===== src/rtl/detect_arbiter.sv =====
// Two-requester round-robin arbiter feeding a registered 4-bit pattern detector,
// with one saturating match counter per requester.
module detect_arbiter #(
    parameter int unsigned CNT_W = 8
) (
    input  logic             clk,
    input  logic             rst_n,
    input  logic             clr,
    input  logic             req0,
    input  logic [3:0]       x0,
    input  logic             req1,
    input  logic [3:0]       x1,
    output logic             gnt0,
    output logic             gnt1,
    output logic             done,
    output logic             y,
    output logic             src,
    output logic             busy,
    output logic [CNT_W-1:0] cnt0,
    output logic [CNT_W-1:0] cnt1
);

    typedef enum logic [1:0] {StIdle, StEval, StDone} state_e;

    state_e           state_q, state_d;
    logic             gnt0_q, gnt0_d, gnt1_q, gnt1_d;
    logic             done_q, done_d, y_q, y_d;
    logic             src_q, src_d, last_q, last_d;
    logic [3:0]       op_q, op_d;
    logic [CNT_W-1:0] cnt0_q, cnt0_d, cnt1_q, cnt1_d;
    logic             hit, win;

    assign hit = op_q inside {4'd3, 4'd6, 4'd7, 4'd9, 4'd10, 4'd11};
    // On a tie the requester not served last wins; otherwise the sole requester wins.
    assign win = (req0 && req1) ? ~last_q : req1;

    always_comb begin
        state_d = state_q;
        gnt0_d  = 1'b0;
        gnt1_d  = 1'b0;
        done_d  = 1'b0;
        y_d     = y_q;
        src_d   = src_q;
        last_d  = last_q;
        op_d    = op_q;
        cnt0_d  = cnt0_q;
        cnt1_d  = cnt1_q;
        unique case (state_q)
            StIdle: begin
                if (req0 || req1) begin
                    gnt0_d  = ~win;
                    gnt1_d  = win;
                    src_d   = win;
                    last_d  = win;
                    op_d    = win ? x1 : x0;
                    state_d = StEval;
                end
            end
            StEval: begin
                y_d     = hit;
                done_d  = 1'b1;
                state_d = StDone;
                if (hit) begin
                    if (src_q) begin
                        if (cnt1_q != '1) cnt1_d = cnt1_q + CNT_W'(1);
                    end else begin
                        if (cnt0_q != '1) cnt0_d = cnt0_q + CNT_W'(1);
                    end
                end
            end
            StDone: state_d = StIdle;
            default: state_d = StIdle;
        endcase
        if (clr) begin
            cnt0_d = '0;
            cnt1_d = '0;
        end
    end

    always_ff @(posedge clk or negedge rst_n) begin
        if (!rst_n) begin
            state_q <= StIdle;
            gnt0_q  <= 1'b0;
            gnt1_q  <= 1'b0;
            done_q  <= 1'b0;
            y_q     <= 1'b0;
            src_q   <= 1'b0;
            last_q  <= 1'b1;
            op_q    <= 4'd0;
            cnt0_q  <= '0;
            cnt1_q  <= '0;
        end else begin
            state_q <= state_d;
            gnt0_q  <= gnt0_d;
            gnt1_q  <= gnt1_d;
            done_q  <= done_d;
            y_q     <= y_d;
            src_q   <= src_d;
            last_q  <= last_d;
            op_q    <= op_d;
            cnt0_q  <= cnt0_d;
            cnt1_q  <= cnt1_d;
        end
    end

    assign gnt0 = gnt0_q;
    assign gnt1 = gnt1_q;
    assign done = done_q;
    assign y    = y_q;
    assign src  = src_q;
    assign busy = (state_q != StIdle);
    assign cnt0 = cnt0_q;
    assign cnt1 = cnt1_q;

endmodule


===== config.mk =====
export PLATFORM = ihp-sg13g2
export DESIGN_NAME = detect_arbiter
export DESIGN_NICKNAME = d
export VERILOG_FILES = /design/src/rtl/detect_arbiter.sv
export SDC_FILE = /design/constraint.sdc
export NUM_CORES = 1
export LEC_CHECK = 0
export BUFFER_PORTS_ARGS = -buffer_cell sg13g2_buf_2
export CAP_MARGIN = 10
export CORE_ASPECT_RATIO = 0.8
export CORE_MARGIN = 22
export CORE_UTILIZATION = 25
export CTS_BUF_LIST = sg13g2_buf_16
export DETAILED_ROUTE_END_ITERATION = 8
export GPL_ROUTABILITY_DRIVEN = 1
export GPL_TIMING_DRIVEN = 1
export HOLD_SLACK_MARGIN = 0.05
export PLACE_DENSITY = 0.51
export SLEW_MARGIN = 20
export SYNTH_ARGS = -nofsm -noshare
export SYNTH_HDL_FRONTEND = slang
export SYNTH_SLANG_ARGS = --single-unit

===== constraint.sdc =====
create_clock -name clk -period 3.5 [get_ports clk]
set_clock_uncertainty 0.15 [all_clocks]
set_input_delay 0.875 -clock clk [delete_from_list [all_inputs] [get_ports clk]]
set_output_delay 0.875 -clock clk [all_outputs]
set_load 0.005 [all_outputs]

# --- Yosys cells after proc, flatten, opt, wreduce, memory -nomap -nowiden ---
# Index checks and enable logic that the tools add are counted.
classes:
  addsub: 2
  n_eq_ne: 11
  mux: 19
  bitwise: 2
  n_reduce_logical: 13
ops:
  columns: ["op", "count"]
  rows:
  - ["2-to-1 mux 8 bit", 10]
  - ["adder 8 x 1 -> 8 bit, second input constant", 2]
  - ["inequality test 8 bit, second input constant", 2]
  - ["== test 4 bit, second input constant", 3]
  - ["nonzero test 2 bit", 6]
  - ["== test 4 x 3 -> 1 bit, second input constant", 2]
  - ["AND reduction 4 bit", 2]
  - ["2-to-1 mux 1 bit", 6]
  - ["nonzero test 6 bit", 1]
  - ["== test 4 x 2 -> 1 bit, second input constant", 1]
  - ["2-to-1 mux 4 bit", 1]
  - ["inequality test 2 bit, second input constant", 2]
  - ["one-hot mux 2 bit (2 select lines)", 1]
  - ["== test 2 x 1 -> 1 bit, second input constant", 1]
  - ["zero test 2 bit", 1]
  - ["2-to-1 mux 2 bit", 1]
  - ["inverter 1 bit", 2]
  - ["AND reduction 2 bit", 1]
  - ["logical AND 1 bit", 1]
  - ["logical OR 1 bit", 1]
word_totals:
  register_bits: 28
  in_bits: 13
  word_cells: 57

# --- Longest topological paths before layout ---
# Gate-level depths: netlist of run 1.
depth:
  ltp_word: 6
  mapped_depth: 6

# --- Worst setup path before layout of run 1 ---
# OpenSTA, ideal clock, no wires.
synth_path:
  path_kind: "input to register"
  start: "in req0"
  end: "reg op_q[3]"
  setup_ns: 0.123
  arrival_time_ns: 1.401
  t_required_ns: 3.227
  slack_ns: 1.826
  path_stages: 4
  path_cell_list: "inv_1 -> o21ai_1 -> mux2_1 -> mux2_2"
synth_via:
  elab_chain_cells: 3
synth_rtl:
  columns: ["item", "line", "rtl"]
  rows:
  - ["start: declaration", "9", "input logic req0,"]
  - ["logical AND 1 bit", "35", "assign win = (req0 && req1) ? ~last_q : req1;"]
  - ["2-to-1 mux 1 bit", "35", null]
  - ["2-to-1 mux 4 bit", "55", "op_d = win ? x1 : x0;"]
  - ["end signal: assignment", "100", "op_q <= op_d;"]
  - ["end: declaration", "29", "logic [3:0] op_q, op_d;"]
# Several ways; a longest one is shown, not always the timed one.
# A chain may end at the register's enable or synchronous reset.

# --- Worst setup path after layout of run 1 ---
# Ends and elaborated chain as after synthesis.

==> results of run 1 <==
[stage by stage]
step	hold slack (ns)	cell area, µm²
floorplan	0.147	2500
global placement	0.155	2830
detailed placement	0.157	2830
CTS	0.164	3050
global route	0.176	3050
finish	0.158	3050
[routing by layer]
layer	GRT usage	share of wire
Metal5	0	0
Metal4	0	0.0057
Metal2	0.0758	0.49
Metal3	0.0589	0.51
[cells by family (layout without fill, tap and decap cells)]
group           Yosys count  in the layout  synth area share
buf+inv                  20             62            0.0494
simple gates             62             62             0.235
compound gates           26             26             0.122
flops                    28             28             0.549
mux                       6              6            0.0443
[synthesized netlist by cell type (5+ instances only)]
master / n / share of area
sg13g2_dfrbpq_1: 28 / 0.55
sg13g2_inv_1: 14 / 0.031
sg13g2_nand3_1: 13 / 0.047
sg13g2_a221oi_1: 8 / 0.046
sg13g2_nand2_1: 8 / 0.023
sg13g2_nand2b_1: 7 / 0.025
sg13g2_nor2b_1: 7 / 0.025
sg13g2_a21oi_1: 6 / 0.022
sg13g2_a21o_1: 5 / 0.025
sg13g2_mux2_1: 5 / 0.036
sg13g2_nor2_1: 5 / 0.015
[layout by cell type, fill, tap and decap left out]
cell type        count
sg13g2_mux2_2        1
sg13g2_nand3_1      13
sg13g2_nand2b_1      7
sg13g2_and2_1        4
sg13g2_a22oi_1       4
sg13g2_and4_1        4
sg13g2_nand4_1       4
sg13g2_buf_2        34
sg13g2_nor4_1        1
sg13g2_o21ai_1       3
sg13g2_inv_2         1
sg13g2_nand3b_1      1
sg13g2_and3_1        4
sg13g2_a21o_1        5
sg13g2_nand2_1       8
sg13g2_a21oi_1       6
sg13g2_buf_1         8
sg13g2_mux2_1        5
sg13g2_dfrbpq_1     28
sg13g2_a221oi_1      8
sg13g2_or2_1         1
sg13g2_inv_1        14
sg13g2_buf_16        5
sg13g2_nor3_1        3
sg13g2_nor2b_1       7
sg13g2_nor2_1        5
[power by group]
part / switching, µW / internal (µW)
registers: 29.6 / 525
clock network: 87.7 / 208
logic: 76.2 / 68.9
[registers in the layout, summed over array words and instances (netlist names)]
signal and cells:
cnt0 8, cnt1 8, op_q 4, state_q 2
done 1, gnt0 1, gnt1 1, last_q 1
src 1, y 1
[critical path: cells and delay by family]
family / cells / cell delay (ns)
muxes: 2 / 0.34
AOI/OAI and AO/OA: 1 / 0.20
buffers and inverters: 2 / 0.10
[layout make-up]
cell class,instances,share of cell area
timing repair buffer,42,0.120
sequential,28,0.449
clock buffer,5,0.0743
inverter,15,0.0273
multi-input combinational,94,0.329
[path summary, 6_finish.rpt]
| kind | slack, ns | end | startpoint |
|---|---|---|---|
| setup reg to reg | 1.98 | cnt1[1]$_DFFE_PN0P_ | op_q[3]$_DFFE_PN0P_ |
| max in group asynchronous | 2.06 | cnt1[5]$_DFFE_PN0P_ | rst_n |
| setup / recovery | 1.85 | op_q[3]$_DFFE_PN0P_ | req0 |
| hold / removal | 0.16 | y$_DFFE_PN0P_ | y$_DFFE_PN0P_ |
| hold reg to reg | 0.16 | y$_DFFE_PN0P_ | y$_DFFE_PN0P_ |
| min in group asynchronous | 0.83 | cnt0[2]$_DFFE_PN0P_ | rst_n |
==> impl_metrics.sql, run 1 <==
INSERT INTO impl_metrics (metric_group, metric, value, unit) VALUES
('status', 'status', 'finished clean', ''),
('logic_synthesis', 'syn-mean-instance-area', '17.6', 'µm²'),
('placed_design', 'io_buffer_count', '34', ''),
('grt', 'grt_first_pass_wirelength', '7850', 'µm'),
('grt', 'grt_overflow', '0', ''),
('layout', 'syn_to_final_growth', '22.1', '%'),
('logic_synthesis', 'post_synth_inst_count', '142', ''),
('layout', 'layout.filler_cells', '649', ''),
('clock_tree', 'tritoncts', 'built', ''),
('sta', 'tightestPinTransition', '0.426', 'ns'),
('setup_path', 'arrival_worst_endpoint', '1.52', 'ns'),
('logic_synthesis', 'synth_fp_nets', '155', ''),
('logic_synthesis', 'netlist-cell-type-count', '25', ''),
('die', 'tap_cells', '0', ''),
('detailed_routing', 'dr_wl_metal4', '28', 'µm'),
('clock_tree', 'postCtsSetupRepairBufs', '0', ''),
('layout', 'seqCellArea', '1370', 'µm²'),
('job', 'number_of_violations_of_the_max_capacitance_limit', '0', ''),
('logic_synthesis', 'synth_seq_area_share', '0.549', ''),
('sta', 'fin_ws', '1.85', 'ns'),
('detailed_routing', 'routed_wirelength', '4890', 'µm'),
('power', 'ir_drop', '1.53', 'mV'),
('die', 'fp.dieArea', '20800', 'µm²'),
('clock_tree', 'clk_transition_reported_paths', '0.02', 'ns'),
('setup_path', 'cp_max_fo', '5', ''),
('detailed_routing', 'routedWlPerCell', '26.6', 'µm'),
('sta', 'post-route-period-util', '0.472', ''),
('setup_path', 'r2r_depth', '5', ''),
('hold_path', 'hold_path.class', 'register to register', ''),
('clock_tree', 'ctsRootBufferMaster', 'sg13g2_buf_16', ''),
('detailed_routing', 'drt_metal2_wl', '2380', 'µm'),
('clock_tree', 'cts-hold-fix-buffers', '0', ''),
('logic_synthesis', 'synth_top_flop_cell', 'sg13g2_dfrbpq_1', ''),
('logic_synthesis', 'synth_warnings', '1', ''),
('layout', 'multi_input_area', '1000', 'µm²'),
('setup_path', 'cp.required', '3.36', 'ns'),
('sta', 'slew_headroom', '0.830', ''),
('hold_path', 'whs_path_depth', '1', ''),
('detailed_routing', 'ant_nets', '0', ''),
('sta', 'fanout_violations', '0', ''),
('sta', 'max_slew_violations', '0', ''),
('placed_design', 'gp_congestion', '0.524', ''),
('layout', 'antenna_cells', '0', ''),
('sta', 'max_freq', '606', 'MHz'),
('die', 'die_y', '133', 'µm'),
('power', 'post-layout-total-power', '996', 'µW'),
('die', 'core_area', '9680', 'µm²'),
('setup_path', 'crit_type', 'input pin to register', ''),
('power', 'power.density_cell_area', '326', 'nW/µm²'),
('layout', 'final_net_count', '199', ''),
('grt', 'grt_start_max_net_pins', '9', ''),
('sta', 'final_period_minus_worst_setup_slack', '1.65', 'ns'),
('sta', 'grt_setup_unrepaired', 'false', ''),
('logic_synthesis', 'synth_area', '2500', 'µm²'),
('die', 'initial_utilization', '0.258', ''),
('sta', 'final_hold_viol_count', '0', ''),
('logic_synthesis', 'postSynthRegisterBits', '28', ''),
('placed_design', 'dp_slack', '1.71', 'ns'),
('layout', 'utilization_after_layout', '0.315', ''),
('sta', 'setup_total_negative_slack', '0', 'ns'),
('clock_tree', 'max-clock-path-buffers', '2', ''),
('power', 'p_leak', '0.427', 'µW'),
('detailed_routing', 'dr.first_iter.drc_count', '31', ''),
('setup_path', 'timing.critical_path.cells', 'buf_2, inv_1, o21ai_1, mux2_1, mux2_2', ''),
('clock_tree', 'cts_sinks', '28', ''),
('placed_design', 'dp.final_hpwl', '3880', 'µm'),
('die', 'io-pin-count', '35', ''),
('layout', 'stdcell_count', '184', ''),
('setup_path', 'worst_setup_path_start_kind', 'input pin', ''),
('detailed_routing', 'num_vias', '1148', ''),
('clock_tree', 'cts_htree_levels', '2', '');
No activity file was read; power rests on OpenSTA's default activity.
==> inputs of run 2 (changes only) <==
PLACE_DENSITY = 0.53   (was 0.51)
clock period = 1.5 ns   (was 3.5 ns; I/O delays follow)
==> run 2 against run 1 <==
Net effect:
- design area rose by 2.0%
- clock-buffer cell count did not move
- total power rose by 140%
- clock power rose by 140%
- via count rose by 2.3%
- worst hold slack improved by 0.0092 ns
- global-route usage barely moved
- critical endpoint is now cnt1[3]$_DFFE_PN0P_
- largest power group unchanged
- highest routed layer unchanged
==> impl_metrics.sql, run 2 (synthesized netlist as in run 1, its figures left out) <==
INSERT INTO impl_metrics (metric_group, metric, value, unit) VALUES
('status', 'status', 'finished clean', ''),
('job', 'number_of_violations_of_the_max_capacitance_limit', '0', ''),
('hold_path', 'whs_path_depth', '1', ''),
('layout', 'final_net_count', '207', ''),
('detailed_routing', 'routed_wirelength', '4950', 'µm'),
('setup_path', 'worst_reg2reg_path_startpoint', 'op_q[3]$_DFFE_PN0P_', ''),
('die', 'fp.dieArea', '20800', 'µm²'),
('power', 'power.internal', '1880', 'µW'),
('setup_path', 'buf_inv_on_cp', '1', ''),
('die', 'tap_cells', '0', ''),
('hold_path', 'hold_path.class', 'register to register', ''),
('clock_tree', 'cts_htree_levels', '2', ''),
('grt', 'grt_first_pass_wirelength', '7730', 'µm'),
('setup_path', 'timing.critical_path.cells', 'o21ai_1, a221oi_1, buf_2, nand4_1, a221oi_1', ''),
('grt', 'grt_start_max_net_pins', '9', ''),
('sta', 'grt_setup_unrepaired', 'false', ''),
('clock_tree', 'cts_sinks', '28', ''),
('clock_tree', 'max-clock-path-buffers', '2', ''),
('sta', 'fin_ws', '0.0866', 'ns'),
('sta', 'final_period_minus_worst_setup_slack', '1.41', 'ns'),
('power', 'power.clock.fraction', '0.296', ''),
('setup_path', 'cp_max_fo', '6', ''),
('layout', 'layout.cells.most_common', 'sg13g2_buf_2', ''),
('die', 'die_y', '133', 'µm'),
('grt', 'via_count_of_the_first_global_routing_pass', '1216', ''),
('sta', 'tightestPinTransition', '0.377', 'ns'),
('detailed_routing', 'dr.first_iter.drc_count', '45', ''),
('power', 'ir_drop', '8.00', 'mV'),
('clock_tree', 'clk_transition_reported_paths', '0.02', 'ns'),
('setup_path', 'setup.worst_path.end_class', 'register', ''),
('sta', 'max_freq', '708', 'MHz'),
('sta', 'setup_viol', '0', ''),
('grt', 'antenna_violations_before_repair', '0', ''),
('detailed_routing', 'ant_nets', '0', ''),
('power', 'comb_power_share', '0.155', ''),
('placed_design', 'io_buffer_count', '34', ''),
('setup_path', 'regToRegEndpoint', 'cnt1[3]$_DFFE_PN0P_', ''),
('detailed_routing', 'drt_via_density', '6.11', ''),
('power', 'seq_power_share', '0.548', ''),
('placed_design', 'dp.final_hpwl', '3880', 'µm'),
('setup_path', 'worst_setup_path_start_kind', 'register', ''),
('die', 'io-pin-count', '35', ''),
('setup_path', 'crit_type', 'register to register', ''),
('sta', 'slew_headroom', '0.850', ''),
('sta', 'fanout_violations', '0', ''),
('layout', 'antenna_cells', '0', ''),
('power', 'power.density_cell_area', '757', 'nW/µm²'),
('sta', 'setup_total_negative_slack', '0', 'ns'),
('placed_design', 'gp_congestion', '0.496', ''),
('clock_tree', 'ctsRootBufferMaster', 'sg13g2_buf_16', ''),
('detailed_routing', 'routedWlPerCell', '25.8', 'µm'),
('clock_tree', 'clk_latency', '0.14', 'ns'),
('die', 'initial_utilization', '0.258', ''),
('setup_path', 'cp-endpoint', 'cnt1[3]$_DFFE_PN0P_', ''),
('grt', 'grt.total_usage', '0.0336', ''),
('setup_path', 'r2r_setup_slack', '0.09', 'ns'),
('grt', 'grt_overflow', '0', ''),
('layout', 'syn_to_final_growth', '24.5', '%'),
('sta', 'max_slew_violations', '0', ''),
('detailed_routing', 'drt_pass1_iterations', '4', ''),
('setup_path', 'critical_path.slowest_cell', 'sg13g2_a221oi_1', ''),
('sta', 'post-route-period-util', '0.942', ''),
('power', 'p_leak', '0.424', 'µW'),
('die', 'core_area', '9680', 'µm²'),
('setup_path', 'arrival_worst_endpoint', '1.25', 'ns'),
('clock_tree', 'tritoncts', 'built', ''),
('clock_tree', 'cts_bufs_inserted', '5', ''),
('die', 'die-width', '156', 'µm'),
('setup_path', 'path_delay_family', 'compound AO/OA/AOI/OAI gates', ''),
('detailed_routing', 'num_vias', '1174', ''),
('detailed_routing', 'detail_route.drc_violations', '0', ''),
('setup_path', 'cp_slowest_stage_delay', '0.35', 'ns'),
('placed_design', 'dp_slack', '0.112', 'ns'),
('die', 'fp-row-count', '23', ''),
('clock_tree', 'postCtsSetupRepairBufs', '0', ''),
('power', 'netSwitchingPower', '472', 'µW'),
('hold_path', 'hold_start', 'y$_DFFE_PN0P_', ''),
('clock_tree', 'cts-hold-fix-buffers', '0', ''),
('layout', 'layout.cells.most_common_list', 'sg13g2_buf_2, sg13g2_dfrbpq_1, sg13g2_buf_1', ''),
('setup_path', 'crit_cells', '5', ''),
('setup_path', 'r2r_depth', '5', ''),
('sta', 'final_hold_viol_count', '0', ''),
('layout', 'final_layout_size_suffix_gt1_frac', '0.219', ''),
('setup_path', 'cp_launch_point', 'op_q[3]$_DFFE_PN0P_', ''),
('setup_path', 'worst_path_most_repeated_cell', 'sg13g2_a221oi_1', ''),
('power', 'swShare', '0.200', ''),
('setup_path', 'cp.required', '1.34', 'ns');
## run 2: final cells by class
| type | count | area (µm²) |
|---|---|---|
| multi-input cells | 94 | 1000 |
| clock buffers | 5 | 227 |
| flip-flops and latches | 28 | 1370 |
| repair buffers | 50 | 426 |
| fillers | 653 | 6570 |
| inverters | 15 | 83.5 |
## run 2: worst reg2reg max path, stage by stage (launching register included)
cell and delay [ns]:
sg13g2_dfrbpq_1 0.20, sg13g2_o21ai_1 0.10, sg13g2_a221oi_1 0.35, sg13g2_buf_2 0.19, sg13g2_nand4_1 0.12, sg13g2_a221oi_1 0.15
## run 2: power by group through the flow
stage | Combinational [µW] | Sequential (µW) | Clock (µW)
2_1_floorplan | 219 | 1280 | 0
3_3_place_gp | 375 | 1300 | 0
3_5_place_dp | 375 | 1300 | 0
4_1_cts | 378 | 1290 | 711
5_1_grt | 414 | 1300 | 735
6_report | 366 | 1290 | 698
## run 2: per-layer routing
metal	wire (µm)	GRT usage	vias up
Metal4	61	0	0
Metal3	2390	0.0581	12
Metal1	-	-	631
Metal5	0	0	-
Metal2	2500	0.0787	531
## run 2: worst min-delay path by stage
stage	endpoint	slack (ns)
after detailed placement	y$_DFFE_PN0P_	0.16
after global placement	y$_DFFE_PN0P_	0.16
final	y$_DFFE_PN0P_	0.17
after CTS	y$_DFFE_PN0P_	0.17
after global routing	y$_DFFE_PN0P_	0.18
after floorplan	done$_DFF_PN0_	0.15
## run 2: timing repair
item	4_1_cts	5_1_grt
gates resized for setup	0	0
setup endpoints to repair	0	1
endpoints found under the hold margin	0	0
## run 2: through the flow
step	cells	cell area, µm²	utilization	power [µW]	hold WS [ns]
5_1_grt	192	3110	0.321	2450	0.180
4_1_cts	192	3110	0.321	2380	0.171
3_3_place_gp	187	2880	0.298	1670	0.157
6_report	192	3110	0.321	2360	0.167
2_1_floorplan	142	2500	-	1500	0.147
3_5_place_dp	187	2880	0.298	1670	0.156
==> inputs of run 3 (changes only) <==
CTS_CLUSTER_SIZE = 5   (was unset)
PLACE_DENSITY = 0.51   (was 0.53)
clock period = 1.8 ns   (was 1.5 ns; I/O delays follow)
==> run 3 against run 2 <==
Net effect:
- clock power decreased by 17%
- routed wire length increased by 2.1%
- non-clock buffer count decreased by 4
- critical endpoint is now cnt0[3]$_DFFE_PN0P_
- maximum frequency increased by 0.87%
- total power decreased by 17%
- sequential power decreased by 16%
- core utilization decreased by 0.32 points
- via count decreased by 2.7%
- global-route usage increased by 0.053 points
- worst setup slack improved by 0.31 ns
- critical path depth unchanged
==> impl_metrics.sql, run 3 (synthesized netlist as in run 1, its figures left out) <==
INSERT INTO impl_metrics (metric_group, metric, value, unit) VALUES
('die', 'fp.dieArea', '20800', 'µm²'),
('clock_tree', 'postCtsSetupRepairBufs', '0', ''),
('power', 'power.density_cell_area', '631', 'nW/µm²'),
('clock_tree', 'tritoncts', 'built', ''),
('sta', 'max_freq', '714', 'MHz'),
('detailed_routing', 'routedWlPerCell', '26.9', 'µm'),
('grt', 'grt.total_usage', '0.0341', ''),
('sta', 'grt_setup_unrepaired', 'false', ''),
('placed_design', 'dp.final_hpwl', '3980', 'µm'),
('power', 'comb_power_share', '0.149', ''),
('die', 'die_y', '133', 'µm'),
('layout', 'layout.filler_cells', '662', ''),
('die', 'die-width', '156', 'µm'),
('layout', 'seqCellArea', '1370', 'µm²'),
('clock_tree', 'clk_transition_reported_paths', '0.02', 'ns'),
('detailed_routing', 'routed_wirelength', '5050', 'µm'),
('layout', 'multi_input_area', '1000', 'µm²'),
('power', 'ir_drop', '8.79', 'mV'),
('hold_path', 'hold_path.class', 'register to register', ''),
('setup_path', 'cp_max_fo', '6', ''),
('layout', 'syn_to_final_growth', '23.3', '%'),
('power', 'power.clock.fraction', '0.297', ''),
('detailed_routing', 'dr_wl_metal4', '17', 'µm'),
('clock_tree', 'max-clock-path-buffers', '2', ''),
('clock_tree', 'cts_bufs_inserted', '5', ''),
('power', 'swShare', '0.197', ''),
('detailed_routing', 'num_vias', '1142', ''),
('setup_path', 'cp.required', '1.66', 'ns'),
('grt', 'grt_overflow', '0', ''),
('placed_design', 'gp_congestion', '0.527', ''),
('grt', 'via_count_of_the_first_global_routing_pass', '1211', ''),
('detailed_routing', 'drt_metal2_wl', '2440', 'µm'),
('grt', 'antenna_violations_before_repair', '0', ''),
('detailed_routing', 'drt_via_density', '6.07', ''),
('layout', 'final_net_count', '203', ''),
('layout', 'layout.cells.most_common', 'sg13g2_buf_2', ''),
('sta', 'final_period_minus_worst_setup_slack', '1.40', 'ns'),
('layout', 'utilization_after_layout', '0.318', ''),
('detailed_routing', 'detail_route.drc_violations', '0', ''),
('detailed_routing', 'wl_metal3', '2590', 'µm'),
('die', 'core_area', '9680', 'µm²'),
('sta', 'slew_headroom', '0.836', ''),
('clock_tree', 'ctsRootBufferMaster', 'sg13g2_buf_16', ''),
('setup_path', 'arrival_worst_endpoint', '1.26', 'ns'),
('power', 'netSwitchingPower', '383', 'µW'),
('setup_path', 'setup.worst_path.end_class', 'register', ''),
('detailed_routing', 'dr.first_iter.drc_count', '59', ''),
('grt', 'grt_start_max_net_pins', '9', ''),
('placed_design', 'io_buffer_count', '34', ''),
('sta', 'setup_viol', '0', ''),
('status', 'status', 'finished clean', ''),
('power', 'seq_power_share', '0.554', ''),
('clock_tree', 'post_cts.resized_instances', '0', ''),
('setup_path', 'crit_type', 'register to register', ''),
('detailed_routing', 'ant_nets', '0', ''),
('power', 'power.internal', '1560', 'µW'),
('sta', 'final_hold_viol_count', '0', ''),
('clock_tree', 'cts-hold-fix-buffers', '0', ''),
('die', 'initial_utilization', '0.258', ''),
('detailed_routing', 'drt_pass1_iterations', '4', ''),
('grt', 'grt_first_pass_wirelength', '7830', 'µm'),
('layout', 'antenna_cells', '0', ''),
('sta', 'max_slew_violations', '0', ''),
('clock_tree', 'cts_htree_levels', '2', ''),
('die', 'tap_cells', '0', ''),
('sta', 'post-route-period-util', '0.778', ''),
('layout', 'layout.cells.most_common_list', 'sg13g2_buf_2, sg13g2_dfrbpq_1, sg13g2_inv_1', ''),
('layout', 'final_layout_size_suffix_gt1_frac', '0.218', ''),
('setup_path', 'worst_setup_path_start_kind', 'register', ''),
('die', 'io-pin-count', '35', ''),
('clock_tree', 'clk_latency', '0.14', 'ns'),
('power', 'p_leak', '0.422', 'µW'),
('job', 'number_of_violations_of_the_max_capacitance_limit', '0', ''),
('clock_tree', 'cts_sinks', '28', ''),
('sta', 'tightestPinTransition', '0.410', 'ns'),
('sta', 'setup_total_negative_slack', '0', 'ns'),
('die', 'fp-row-count', '23', ''),
('sta', 'fanout_violations', '0', '');
-- run 3: changes by cell type in the layout (fill, tap and decap cells not counted), sizes merged --
cell	change
buf	-4
-- run 3: layout make-up --
cell class,count,share of cell area
timing repair buffer,46,0.128
sequential,28,0.445
inverter,15,0.0271
multi-input combinational,94,0.326
clock buffer,5,0.0736
-- run 3: power by group through the flow --
stage	Clock (µW)	Sequential, µW	Combinational [µW]
after floorplan	0	1070	182
after global placement	0	1090	293
after detailed placement	0	1090	297
after CTS	593	1080	298
after global routing	618	1090	327
final	578	1080	290
-- run 3: critical path: stages (launching register included) --
cell	delay [ns]
sg13g2_dfrbpq_1	0.20
sg13g2_o21ai_1	0.09
sg13g2_a221oi_1	0.36
sg13g2_buf_1	0.21
sg13g2_and2_1	0.17
sg13g2_a221oi_1	0.09
-- run 3: routing by layer --
metal / global-route usage / up-vias / part of all wire
Metal5: 0 / - / 0
Metal4: 0 / 0 / 0.0034
Metal3: 0.0623 / 6 / 0.51
Metal2: 0.0756 / 510 / 0.48
Metal1: - / 626 / -
-- run 3: through the flow --
step	total power [µW]	worst slack (ns)	area, µm²	std cells	hold WS, ns
after CTS	1970	0.385	3080	188	0.160
after floorplan	1250	0.551	2500	142	0.147
after detailed placement	1380	0.387	2850	183	0.154
final	1950	0.399	3080	188	0.155
after global placement	1380	0.398	2850	183	0.164
after global routing	2030	0.288	3080	188	0.169
-- run 3: path summary, 6_finish.rpt --
check | start | to | slack, ns | cells past startpoint
worst max register to register | op_q[3]$_DFFE_PN0P_ | cnt0[3]$_DFFE_PN0P_ | 0.40 | 5
worst max-delay path | op_q[3]$_DFFE_PN0P_ | cnt0[3]$_DFFE_PN0P_ | 0.40 | 5
min in group asynchronous | rst_n | cnt0[1]$_DFFE_PN0P_ | 0.39 | 1
worst min register to register | y$_DFFE_PN0P_ | y$_DFFE_PN0P_ | 0.16 | 1
worst min-delay path | y$_DFFE_PN0P_ | y$_DFFE_PN0P_ | 0.16 | 1
max in group asynchronous | rst_n | last_q$_DFFE_PN1P_ | 0.74 | 3
